[src/rtl/loop_over_all_nibbles_if.sv]
// ---------------------------------------------------------------------------
// loop_over_all_nibbles_if
//
// Bundles the command/operand request and the result/status response of the
// nibble-serial ALU so that the core and its user share one port object.
//
// Signals:
//   start      master->slave  single-cycle pulse that begins a word operation
//   cmd        master->slave  3-bit operation code (ADD..PASS)
//   word1      master->slave  32-bit operand A
//   word2      master->slave  32-bit operand B / shift and pass source
//   is_latest  slave->master  high while the final nibble is being processed
//   done       slave->master  high once the word result is complete
//   carry_out  slave->master  final carry/link bit, valid while done is high
//   result     slave->master  32-bit registered result
//
// Modports:
//   master  drives the request side (testbench or surrounding logic)
//   slave   the ALU core itself
// ---------------------------------------------------------------------------
interface loop_over_all_nibbles_if;
  logic        start;
  logic [2:0]  cmd;
  logic [31:0] word1;
  logic [31:0] word2;
  logic        is_latest;
  logic        done;
  logic        carry_out;
  logic [31:0] result;

  modport master (
    output start,
    output cmd,
    output word1,
    output word2,
    input  is_latest,
    input  done,
    input  carry_out,
    input  result
  );

  modport slave (
    input  start,
    input  cmd,
    input  word1,
    input  word2,
    output is_latest,
    output done,
    output carry_out,
    output result
  );
endinterface

[src/rtl/loop_over_all_nibbles.sv]
// ---------------------------------------------------------------------------
// loop_over_all_nibbles
//
// Nibble-serial 32-bit ALU. A start pulse latches the command and both
// operands; the core then walks the eight nibbles of the word, one per
// clock, through a 4-bit ALU whose carry/link bit is registered between
// nibbles. Each processed nibble is written back into the result register.
// Shift-right walks from the top nibble down so the link bit carries the
// bit shifted out of the nibble above; all other commands walk upwards.
//
// Ports:
//   clk   in  rising-edge clock
//   rst   in  synchronous active-high reset, takes priority over start
//   bus   slave modport of loop_over_all_nibbles_if
//           start/cmd/word1/word2 in, is_latest/done/carry_out/result out
//
// Parameters:
//   CNT_SIZE  width of the nibble index; only 3 (8 nibbles) is supported
// ---------------------------------------------------------------------------
module loop_over_all_nibbles #(
  parameter int CNT_SIZE = 3
) (
  input  logic                     clk,
  input  logic                     rst,
  loop_over_all_nibbles_if.slave   bus
);

  typedef enum logic [2:0] {
    CMD_ADD   = 3'd0,
    CMD_SUB   = 3'd1,
    CMD_AND   = 3'd2,
    CMD_OR    = 3'd3,
    CMD_XOR   = 3'd4,
    CMD_RSHFT = 3'd5,
    CMD_LSHFT = 3'd6,
    CMD_PASS  = 3'd7
  } cmd_e;

  typedef enum logic [1:0] {
    S_IDLE,
    S_BUSY,
    S_DONE
  } state_e;

  localparam logic [CNT_SIZE-1:0] FIRST_IDX = '0;
  localparam logic [CNT_SIZE-1:0] LAST_IDX  = '1;

  state_e              state_q, state_d;
  cmd_e                cmd_q, cmd_d;
  logic [31:0]         word1_q, word1_d;
  logic [31:0]         word2_q, word2_d;
  logic [31:0]         result_q, result_d;
  logic [CNT_SIZE-1:0] idx_q, idx_d;
  logic                carry_q, carry_d;
  logic                reverse_q, reverse_d;

  logic                busy;
  logic                isLatest;
  logic [3:0]          d1;
  logic [3:0]          d2;
  logic [3:0]          nibbleR;
  logic                carryNext;
  logic [4:0]          sum5;

  assign busy     = (state_q == S_BUSY);
  assign isLatest = busy && (idx_q == (reverse_q ? FIRST_IDX : LAST_IDX));

  assign d1 = word1_q[{idx_q, 2'b00} +: 4];
  assign d2 = word2_q[{idx_q, 2'b00} +: 4];

  // Nibble ALU. Subtraction is done as d1 + ~d2 + carry, with the carry
  // seeded to 1 at start, so a final carry of 1 means "no borrow". The
  // shifts use the carry as the link bit entering from the neighbouring
  // nibble and export the bit that falls off the other end.
  always_comb begin
    sum5      = 5'd0;
    nibbleR   = 4'd0;
    carryNext = 1'b0;
    case (cmd_q)
      CMD_ADD: begin
        sum5 = {1'b0, d1} + {1'b0, d2} + {4'b0000, carry_q};
        {carryNext, nibbleR} = sum5;
      end
      CMD_SUB: begin
        sum5 = {1'b0, d1} + {1'b0, ~d2} + {4'b0000, carry_q};
        {carryNext, nibbleR} = sum5;
      end
      CMD_AND:   nibbleR = d1 & d2;
      CMD_OR:    nibbleR = d1 | d2;
      CMD_XOR:   nibbleR = d1 ^ d2;
      CMD_RSHFT: begin
        nibbleR   = {carry_q, d2[3:1]};
        carryNext = d2[0];
      end
      CMD_LSHFT: begin
        nibbleR   = {d2[2:0], carry_q};
        carryNext = d2[3];
      end
      CMD_PASS:  nibbleR = d2;
      default:   nibbleR = 4'd0;
    endcase
  end

  // Control FSM next state: start (re)launches from any state, the final
  // nibble moves to DONE, and DONE is held until the next start.
  always_comb begin
    state_d = state_q;
    if (bus.start) begin
      state_d = S_BUSY;
    end else if (isLatest) begin
      state_d = S_DONE;
    end
  end

  // Control FSM state register.
  always_ff @(posedge clk) begin
    if (rst) begin
      state_q <= S_IDLE;
    end else begin
      state_q <= state_d;
    end
  end

  // Datapath next state. A start latches everything and clears the result;
  // otherwise each busy cycle overwrites one result nibble and steps the
  // index, except on the final nibble where the index parks in place.
  always_comb begin
    cmd_d     = cmd_q;
    word1_d   = word1_q;
    word2_d   = word2_q;
    result_d  = result_q;
    idx_d     = idx_q;
    carry_d   = carry_q;
    reverse_d = reverse_q;
    if (bus.start) begin
      cmd_d     = cmd_e'(bus.cmd);
      word1_d   = bus.word1;
      word2_d   = bus.word2;
      result_d  = 32'd0;
      carry_d   = (cmd_e'(bus.cmd) == CMD_SUB);
      reverse_d = (cmd_e'(bus.cmd) == CMD_RSHFT);
      idx_d     = (cmd_e'(bus.cmd) == CMD_RSHFT) ? LAST_IDX : FIRST_IDX;
    end else if (busy) begin
      result_d[{idx_q, 2'b00} +: 4] = nibbleR;
      carry_d = carryNext;
      if (!isLatest) begin
        idx_d = reverse_q ? (idx_q - CNT_SIZE'(1)) : (idx_q + CNT_SIZE'(1));
      end
    end
  end

  // Datapath registers.
  always_ff @(posedge clk) begin
    if (rst) begin
      cmd_q     <= CMD_ADD;
      word1_q   <= 32'd0;
      word2_q   <= 32'd0;
      result_q  <= 32'd0;
      idx_q     <= FIRST_IDX;
      carry_q   <= 1'b0;
      reverse_q <= 1'b0;
    end else begin
      cmd_q     <= cmd_d;
      word1_q   <= word1_d;
      word2_q   <= word2_d;
      result_q  <= result_d;
      idx_q     <= idx_d;
      carry_q   <= carry_d;
      reverse_q <= reverse_d;
    end
  end

  assign bus.is_latest = isLatest;
  assign bus.done      = (state_q == S_DONE);
  assign bus.carry_out = carry_q;
  assign bus.result    = result_q;

endmodule

[src/flat_wrapper.sv]
// flat-port wrapper written by rule: the top's interface ports become plain ports
module loop_over_all_nibbles_flat 
#(
  parameter int CNT_SIZE = 3
)
  (clk, rst, bus_start, bus_cmd, bus_word1, bus_word2, bus_is_latest, bus_done, bus_carry_out, bus_result);
  loop_over_all_nibbles_if bus_i ();
  input  logic clk;
  input  logic rst;
  input wire logic [$bits(bus_i.start)-1:0] bus_start;
  input wire logic [$bits(bus_i.cmd)-1:0] bus_cmd;
  input wire logic [$bits(bus_i.word1)-1:0] bus_word1;
  input wire logic [$bits(bus_i.word2)-1:0] bus_word2;
  output wire logic [$bits(bus_i.is_latest)-1:0] bus_is_latest;
  output wire logic [$bits(bus_i.done)-1:0] bus_done;
  output wire logic [$bits(bus_i.carry_out)-1:0] bus_carry_out;
  output wire logic [$bits(bus_i.result)-1:0] bus_result;
  assign bus_i.start = bus_start;
  assign bus_i.cmd = bus_cmd;
  assign bus_i.word1 = bus_word1;
  assign bus_i.word2 = bus_word2;
  assign bus_is_latest = bus_i.is_latest;
  assign bus_done = bus_i.done;
  assign bus_carry_out = bus_i.carry_out;
  assign bus_result = bus_i.result;
  loop_over_all_nibbles #(.CNT_SIZE(CNT_SIZE)) u_core (.clk(clk), .rst(rst), .bus(bus_i));
endmodule
[config.mk]
export PLATFORM = ihp-sg13g2
export DESIGN_NAME = loop_over_all_nibbles_flat
export DESIGN_NICKNAME = d
export VERILOG_FILES = /design/src/rtl/loop_over_all_nibbles_if.sv /design/src/rtl/loop_over_all_nibbles.sv /design/src/flat_wrapper.sv
export SDC_FILE = /design/constraint.sdc
export NUM_CORES = 1
export LEC_CHECK = 0
export BUFFER_PORTS_ARGS = -buffer_cell sg13g2_buf_2
export CAP_MARGIN = 20
export CELL_PAD_IN_SITES_DETAIL_PLACEMENT = 2
export CELL_PAD_IN_SITES_GLOBAL_PLACEMENT = 2
export CORE_UTILIZATION = 33
export CTS_CLUSTER_SIZE = 6
export DETAILED_ROUTE_END_ITERATION = 16
export PLACE_DENSITY_LB_ADDON = 0.12
export SETUP_SLACK_MARGIN = 0.2
export SLEW_MARGIN = 20
export SYNTH_ARGS = -nofsm -noshare
export SYNTH_HDL_FRONTEND = slang
export SYNTH_SLANG_ARGS = --single-unit
[constraint.sdc]
create_clock -name clk -period 1.84 [get_ports clk]
set_input_delay 0.184 -clock clk [delete_from_list [all_inputs] [get_ports clk]]
set_output_delay 0.184 -clock clk [all_outputs]
set_load 0.005 [all_outputs]
==> out/results.ini, run 1 <==
[setup_path]
crit_arrival_ns = 2.22
startpoint_type = flop
path_cells = buf_8 > buf_1 > nor2_1 > a221oi_1 > buf_2 > buf_1 > and2_2 > and2_1 > a221oi_1 > buf_2 > a21o_1 > a221oi_1 > buf_4 > a21oi_1
path_delay_family = buffers and inverters
critPathBufInv = 6
crit_fanout = 8
worstPathRequired_ns = 2.00
crit_type = flop to flop
worst_path_most_repeated_cell = a221oi_1
slowest_stage = dfrbpq_1
slowest_delay_ns = 0.24
critPathCaptureType = flop

[power_and_ir_drop]
p_comb_frac = 0.148
seq_power_share = 0.527
internal_power_mw = 4.93
switching_share = 0.204
peakVddDrop_v = 0.0173
cellLeakagePower_nw = 1160
clockPowerShare = 0.326
power.density_nw_per_um2 = 434
p_switching_mw = 1.27

[drt]
vias = 5850
ant_nets = 0
drt-vias-per-instance = 5.66
drc = 0
wire_per_inst_um = 28.5
wl_mm = 29.5
drtIter0Drc = 223
firstDrtPassIters = 5

[cts]
postCtsHoldBufs = 0
cts_tree = built
cts_buffers = 17
htree_levels = 4
root_buffer = buf_8
worstSkewPairLatency_ns = 0.30
ctsLongestPathBuffers = 2
cts.clk_slew.worst_paths_ns = 0.03
cts_sinks = 106

[synthesis]
synth_cell_type_count = 34
syn_area_per_cell_um2 = 15.3
ys_seq_elements = 106
yosysWarnings = 1
synth_sequential_area_ratio = 0.482
synth_cells = 704
syn-cell-area_um2 = 10800

[global_route]
antenna_found_initial = 0
grt_pass1_vias = 6512
overflow = 0
grt_max_degree = 17
track_usage = 0.0852
grt_pass1_wl_mm = 45.6

[run_status]
outcome = finished, violations left
violations = max-fanout violations, negative setup slack

[timing]
rsz0062_at_grt = true
setup_viol = 33
drv_fanout = 1
fin_crit_ns = 2.07
fin_crit_sh = 1.12
skew_ns = 0.00649
slew_viol_final = 0
timing.final.ws_setup_ns = -0.228
worst_pin_slew_ns = 0.562
finalHoldViolCount = 0
max_freq_ghz = 0.484
finalSetupTns_ns = -5.21
max-slew-margin-rel = 0.776

[placed_design]
dp_hpwl_mm = 23.4
placed_cells = 987
place_congestion = 0.522
placed_area_um2 = 13100
numPortBuffers = 104

[hold_path]
hp-class = input port to flop

[final_layout]
antennaDiodeCount = 0
area_growth_pct = 32.5
drive_above_1_share = 0.187
fin_nets = 1100
final_cell_area_um2 = 14300
final_core_util = 0.446
fin_cells = 1034

[floorplan]
start_util = 0.336
die_h_um = 216
num_tap_cells = 0
core_area_um2 = 32100
dieWidth_um = 216
die_area_um2 = 46600
num_rows = 47
ioPinCount = 105

[flow_run]
maxCapViolCount = 0

## worst reg2reg max path, stage by stage (launching register included)
cell and delay, ns:
dfrbpq_1 0.24, buf_8 0.12, buf_1 0.09, nor2_1 0.05, a221oi_1 0.24, buf_2 0.17, buf_1 0.09, and2_2 0.12
and2_1 0.11, a221oi_1 0.06, buf_2 0.12, a21o_1 0.11, a221oi_1 0.16, buf_4 0.18, a21oi_1 0.08
## state kept, by name (all words and copies together), names as in the netlist
signal,cells
u_core.idx_q,3
u_core.state_q,2
u_core.bus.carry_out,1
u_core.word1_q,32
u_core.word2_q,32
u_core.cmd_q,3
u_core.reverse_q,1
u_core.bus.result,32
## cell usage in the layout, fill, tap and decap left out, types with 13 or more instances in the layout
master	n
buf_2	122
buf_1	122
tiehi	106
dfrbpq_1	105
a21oi_1	92
nand2_1	89
nand2b_1	84
o21ai_1	63
nor2_1	37
nor3_1	24
mux2_1	22
a21oi_2	21
a221oi_1	16
buf_16	16
and2_1	15
nor2b_1	13
## metrics by stage
step	setup WS, ns	hold WS (ns)	power [mW]
after global routing	-0.322	0.0405	6.43
after CTS	-0.159	0.0368	6.22
final	-0.228	0.0608	6.20
after global placement	-0.155	0.294	4.09
after detailed placement	-0.366	0.300	4.13
after floorplan	0.0236	0.281	3.79
## kinds of logic after synthesis
kind of cell / after synthesis / synth area share
AND/OR/NAND/NOR: 304 / 0.239
AO/OA/AOI/OAI: 198 / 0.176
flip-flops: 106 / 0.482
buffers and inverters: 65 / 0.0498
multiplexers: 25 / 0.0458
XOR/XNOR: 5 / 0.00673
other: 1 / 0.000673
## synth_stat cells (all sizes together)
| cell | count | share of area |
|---|---|---|
| nand2 | 93 | 0.063 |
| a221oi | 16 | 0.022 |
| a22oi | 4 | 0.0040 |
| nor2b | 15 | 0.013 |
| dfrbpq | 106 | 0.48 |
| nand4 | 2 | 0.0020 |
| inv | 9 | 0.0049 |
| mux2 | 23 | 0.039 |
| nand3b | 2 | 0.0024 |
| and4 | 1 | 0.0013 |
| or3 | 4 | 0.0047 |
| a21o | 2 | 0.0024 |
| o21ai | 63 | 0.053 |
| tiehi | 1 | 0.00067 |
| or2 | 7 | 0.0059 |
| nor4 | 1 | 0.0010 |
| and2 | 18 | 0.015 |
| xor2 | 2 | 0.0027 |
| nand2b | 84 | 0.071 |
| buf | 56 | 0.045 |
| and3 | 3 | 0.0035 |
| mux4 | 2 | 0.0071 |
| nor3 | 29 | 0.025 |
| nor2 | 37 | 0.025 |
| a21oi | 113 | 0.096 |
| xnor2 | 3 | 0.0040 |
| nand3 | 8 | 0.0067 |
## final cells by class
cell class	instances	area [um^2]
Inverter	9	54.4
Tie cell	106	769
Clock inverter	6	32.7
Sequential cell	106	5190
Clock buffer	17	749
Multi-Input combinational cell	532	5210
Timing Repair Buffer	258	2280
Fill cell	2184	17800
## timing repair
action | CTS | global route
cloned | 0 | 0
setup buffers | 17 | 7
pin swaps | 18 | 10
gates resized for setup | 30 | 15
setup endpoints to repair | 35 | 37
## worst paths after layout
| check | slack (ns) | startpoint | end | cells after the start |
|---|---|---|---|---|
| max reg2reg | -0.23 | u_core.idx_q[0] | u_core.bus.result[2] | 14 |
| min | 0.06 | bus_word2[15] | u_core.word2_q[15] | 3 |
| min reg2reg | 0.30 | u_core.word2_q[10] | u_core.word2_q[10] | 2 |
| max | -0.23 | u_core.idx_q[0] | u_core.bus.result[2] | 14 |
## routing by layer
metal	global-route usage	wire length (um)	part of all wire
Metal3	0.129	12100	0.41
Metal2	0.220	16800	0.57
Metal4	0.00142	632	0.021
Metal5	0	0	0
## power groups by stage
stage	clock (mW)	sequential (mW)	combinational, mW
after floorplan	0	3.27	0.517
after detailed placement	0	3.30	0.829
after global routing	2.15	3.27	1.01
after CTS	2.07	3.27	0.879
final	2.02	3.27	0.917
after global placement	0	3.30	0.792
Note: power is estimated with default switching activity, not from simulation.
==> inputs of run 2 (changes only) <==
==> constraint.sdc (replaced) <==
create_clock -name clk -period 1.86 [get_ports clk]
set_input_delay 0.186 -clock clk [delete_from_list [all_inputs] [get_ports clk]]
set_output_delay 0.186 -clock clk [all_outputs]
set_load 0.005 [all_outputs]
==> run 2 against run 1 <==
  * The run still ends with max-fanout violations, negative setup slack unresolved
  * Critical path depth fell by 1
  * Clock skew rose by 0.00068 ns
  * Flip-flop and latch count did not move
  * Via count fell by 1.2%
  * Sequential share of layout area rose by 0.22 points
  * Combinational power fell by 2%
  * Core utilization fell by 0.25 points
  * Clock-buffer cell count did not move
  * Cell area fell by 0.56%
  * Critical endpoint is now u_core.bus.result[22]
==> out/results.ini, run 2 (same netlist as run 1, synthesis figures left out) <==
[setup_path]
crit_type = flop to flop
crit_arrival_ns = 2.32
critPathCaptureType = flop
path_cells = buf_8 > buf_8 > nand2b_1 > nand3_1 > buf_4 > nand3_1 > o21ai_1 > a21oi_2 > a221oi_1 > o21ai_1 > a221oi_1 > buf_4 > a21oi_1
worstPathRequired_ns = 2.02
slowest_stage = a221oi_1
critPathBufInv = 4
path_delay_family = compound AO/OA/AOI/OAI gates
slowest_delay_ns = 0.27
crit_fanout = 8
reg2regPathDepth = 13
path_depth = 13
startpoint_type = flop

[placed_design]
dp_hpwl_mm = 23.3
place_congestion = 0.525
numPortBuffers = 104

[drt]
drtIter0Drc = 231
firstDrtPassIters = 4
drc = 0
ant_nets = 0
drt-vias-per-instance = 5.61
vias = 5780
wire_per_inst_um = 28.6
wl_mm = 29.4

[run_status]
violations = max-fanout violations, negative setup slack
outcome = finished, violations left

[final_layout]
multi_input_area_um2 = 5140
fill_cells = 2161
final_cell_mix = 118 x buf_2, 118 x buf_1, 106 x tiehi
drive_above_1_share = 0.175
fin_nets = 1096
seq_area_um2 = 5200
antennaDiodeCount = 0
area_growth_pct = 31.8
final_core_util = 0.443

[timing]
slew_viol_final = 0
setup_viol = 33
finalHoldViolCount = 0
drv_fanout = 1
max-slew-margin-rel = 0.773
skew_ns = 0.00716
timing.final.ws_setup_ns = -0.294
fin_crit_ns = 2.15
worst_pin_slew_ns = 0.568
finalSetupTns_ns = -5.91
fin_crit_sh = 1.16
rsz0062_at_grt = true
max_freq_ghz = 0.464

[floorplan]
core_area_um2 = 32100
ioPinCount = 105
start_util = 0.336
die_area_um2 = 46600
num_rows = 47
dieWidth_um = 216
num_tap_cells = 0
die_h_um = 216

[global_route]
grt_pass1_wl_mm = 44.9
track_usage = 0.0848
grt_max_degree = 17
grt_pass1_vias = 6497
overflow = 0
antenna_found_initial = 0

[hold_path]
holdPathStages = 3
hp-class = input port to flop

[cts]
postCtsHoldBufs = 0
cts_sinks = 106
root_buffer = buf_8
ctsLongestPathBuffers = 2
worstSkewPairLatency_ns = 0.31
cts_buffers = 17
cts.clk_slew.worst_paths_ns = 0.03
cts_tree = built
htree_levels = 4

[power_and_ir_drop]
power.density_nw_per_um2 = 431
peakVddDrop_v = 0.0215
cellLeakagePower_nw = 1160

[flow_run]
maxCapViolCount = 0

[run 2: power by group]
group	switching, mW	internal [mW]
logic	0.510	0.392
registers	0.0400	3.19
clock network	0.699	1.30
[run 2: final cells by class]
type | instances | area share
Clock buffer | 17 | 0.0527
Clock inverter | 6 | 0.00230
Timing Repair Buffer | 254 | 0.160
Tie cell | 106 | 0.0542
Multi-Input combinational cell | 532 | 0.362
Inverter | 9 | 0.00370
Sequential cell | 106 | 0.366
[run 2: per-layer routing]
layer   vias up  GRT usage  wire, um
Metal2     2670      0.220     16900
Metal1     3036          -         -
Metal5        -          0         0
Metal3       74      0.129     12100
Metal4        0          0       424
[run 2: timing repair]
action / CTS / global route
setup buffers: 8 / 13
endpoints found under the setup margin: 33 / 35
gates cloned: 0 / 0
pin swaps: 17 / 14
gates resized for setup: 19 / 11
[run 2: path summary, 6_finish.rpt]
check | from | to | slack (ns)
setup / recovery | u_core.idx_q[1] | u_core.bus.result[22] | -0.29
hold / removal | bus_word2[1] | u_core.word2_q[1] | 0.05
setup reg to reg | u_core.idx_q[1] | u_core.bus.result[22] | -0.29
hold reg to reg | u_core.word2_q[7] | u_core.word2_q[7] | 0.30
[run 2: stage by stage]
step	instance area, um^2	hold slack [ns]	cells	power (mW)	worst slack [ns]
floorplan	11600	0.281	809	3.75	0.0436
global placement	13100	0.295	986	4.05	-0.0692
detailed placement	13100	0.300	986	4.09	-0.160
CTS	14100	0.0353	1017	6.14	-0.111
global route	14200	0.0295	1030	6.37	-0.406
finish	14200	0.0543	1030	6.13	-0.294
[run 2: tightest hold or removal path, cell delays in order]
cell and delay [ns]:
buf_2 0.06, nand2_1 0.03, a21oi_1 0.05
==> inputs of run 3 (changes only) <==
--- a/config.mk
+++ b/config.mk
@@ -9,7 +9,7 @@
 export CAP_MARGIN = 20
 export CELL_PAD_IN_SITES_DETAIL_PLACEMENT = 2
 export CELL_PAD_IN_SITES_GLOBAL_PLACEMENT = 2
-export CORE_UTILIZATION = 33
+export CORE_UTILIZATION = 40
 export CTS_CLUSTER_SIZE = 6
 export DETAILED_ROUTE_END_ITERATION = 16
 export PLACE_DENSITY_LB_ADDON = 0.12
==> constraint.sdc (replaced) <==
create_clock -name clk -period 2.62 [get_ports clk]
set_input_delay 0.262 -clock clk [delete_from_list [all_inputs] [get_ports clk]]
set_output_delay 0.262 -clock clk [all_outputs]
set_load 0.005 [all_outputs]
==> run 3 against run 2 <==
  * Clock-buffer cell count did not move
  * Total power fell by 31%
  * Sequential power fell by 29%
  * Die area fell by 15%
  * Largest power group unchanged
  * The run ends with max-fanout violations unresolved
  * Combinational power fell by 41%
  * Cell count fell by 7.7%
  * First-iteration DRC count fell by 3.5%
  * Largest cell class unchanged
  * Routed wire length fell by 6.5%
  * Core utilization rose by 5.9 points
  * Critical path type unchanged
  * Setup slack improved by 0.57 ns
==> out/results.ini, run 3 (same netlist as run 1, synthesis figures left out) <==
[cts]
cts_sinks = 106
cts_buffers = 17
cts_tree = built
ctsLongestPathBuffers = 2
root_buffer = buf_8
cts.clk_slew.worst_paths_ns = 0.03
worstSkewPairLatency_ns = 0.31
htree_levels = 4

[setup_path]
crit_arrival_ns = 2.50
startpoint_type = flop
critPathCaptureType = flop
crit_type = flop to flop
worstPathRequired_ns = 2.78
crit_fanout = 8

[timing]
skew_ns = 0.00534
rsz0062_at_grt = false
finalSetupTns_ns = 0
fin_crit_ns = 2.34
max-slew-margin-rel = 0.751
fin_crit_sh = 0.894
max_freq_ghz = 0.427
slew_viol_final = 0
worst_pin_slew_ns = 0.623
drv_fanout = 1
finalHoldViolCount = 0
setup_viol = 0

[global_route]
overflow = 0
track_usage = 0.0934
antenna_found_initial = 0
grt_pass1_vias = 6164
grt_max_degree = 17
grt_pass1_wl_mm = 42.8

[final_layout]
fill_cells = 1758
final_cell_mix = 115 x buf_2, 111 x a21oi_1, 106 x tiehi
antennaDiodeCount = 0
final_cell_area_um2 = 13400
seq_area_um2 = 5190
final_core_util = 0.502
final_common_cell = buf_2
fin_nets = 1017
drive_above_1_share = 0.151
area_growth_pct = 23.8
multi_input_area_um2 = 5070

[floorplan]
start_util = 0.405
die_h_um = 199
dieWidth_um = 199
ioPinCount = 105
core_area_um2 = 26600
num_rows = 43
die_area_um2 = 39700
num_tap_cells = 0

[run_status]
violations = max-fanout violations
outcome = finished, violations left

[drt]
ant_nets = 0
drt-vias-per-instance = 5.86
firstDrtPassIters = 4
drc = 0
wl_mm = 27.5
drtIter0Drc = 223
wire_per_inst_um = 28.9
vias = 5570

[power_and_ir_drop]
power.density_nw_per_um2 = 317
cellLeakagePower_nw = 867
peakVddDrop_v = 0.00833

[placed_design]
place_congestion = 0.512
numPortBuffers = 104
placed_area_um2 = 12500
dp_hpwl_mm = 21.6

[flow_run]
maxCapViolCount = 0

[hold_path]
hp-class = input port to flop

-- run 3: cell types whose count changed in the layout (fill, tap and decap cells not counted), moves of 3 or more --
cell / before / now
buf_2: 118 / 115
a21oi_2: 12 / 2
buf_8: 10 / 1
buf_4: 9 / 0
buf_1: 118 / 60
a21oi_1: 101 / 111
-- run 3: worst max-delay path: stages, from the launching register on --
cell      delay (ns)
dfrbpq_1        0.25
buf_2           0.17
mux2_1          0.19
mux4_1          0.27
and2_1          0.16
nor3_2          0.19
a21oi_2         0.11
a221oi_1        0.19
buf_2           0.14
o21ai_1         0.09
a221oi_1        0.17
buf_2           0.17
a21oi_1         0.09
-- run 3: routing by layer --
metal	global-route usage	up-vias	wire (um)
Metal2	0.240	2596	15300
Metal4	0.00145	0	611
Metal5	0	-	0
Metal3	0.142	93	11600
Metal1	-	2881	-
-- run 3: area by class of cell --
type | count | share of cell area
multi-input cells | 532 | 0.380
clock inverters | 6 | 0.00245
inverters | 9 | 0.00394
repair buffers | 175 | 0.111
tie cells | 106 | 0.0576
flip-flops and latches | 106 | 0.389
clock buffers | 17 | 0.0561
-- run 3: through the flow --
step	hold slack, ns	instances	setup WS (ns)	power, mW
5_1_grt	0.110	951	0.195	4.38
4_1_cts	0.114	948	0.263	4.25
6_report	0.135	951	0.278	4.24
3_5_place_dp	0.298	922	0.214	2.81
2_1_floorplan	0.281	809	0.745	2.66
3_3_place_gp	0.295	922	0.246	2.79
-- run 3: path summary, 6_finish.rpt --
check	from	to	slack [ns]	cells past startpoint
hold reg to reg	u_core.word1_q[17]	u_core.word1_q[17]	0.30	2
setup reg to reg	u_core.idx_q[1]	u_core.bus.result[6]	0.28	12
hold / removal	bus_word1[27]	u_core.word1_q[27]	0.13	3
setup / recovery	u_core.idx_q[1]	u_core.bus.result[6]	0.28	12
-- run 3: repair_timing --
action / 4_1_cts / 5_1_grt
pin swaps: 2 / 7
hold buffers: 0 / 0
setup endpoints to repair: 10 / 32
setup buffers: 3 / 3
gates resized for setup: 3 / 10
-- run 3: power breakdown --
part / internal, mW / switching, mW
Sequential: 2.26 / 0.0291
Combinational: 0.211 / 0.322
Clock: 0.922 / 0.489
Total: 3.40 / 0.840
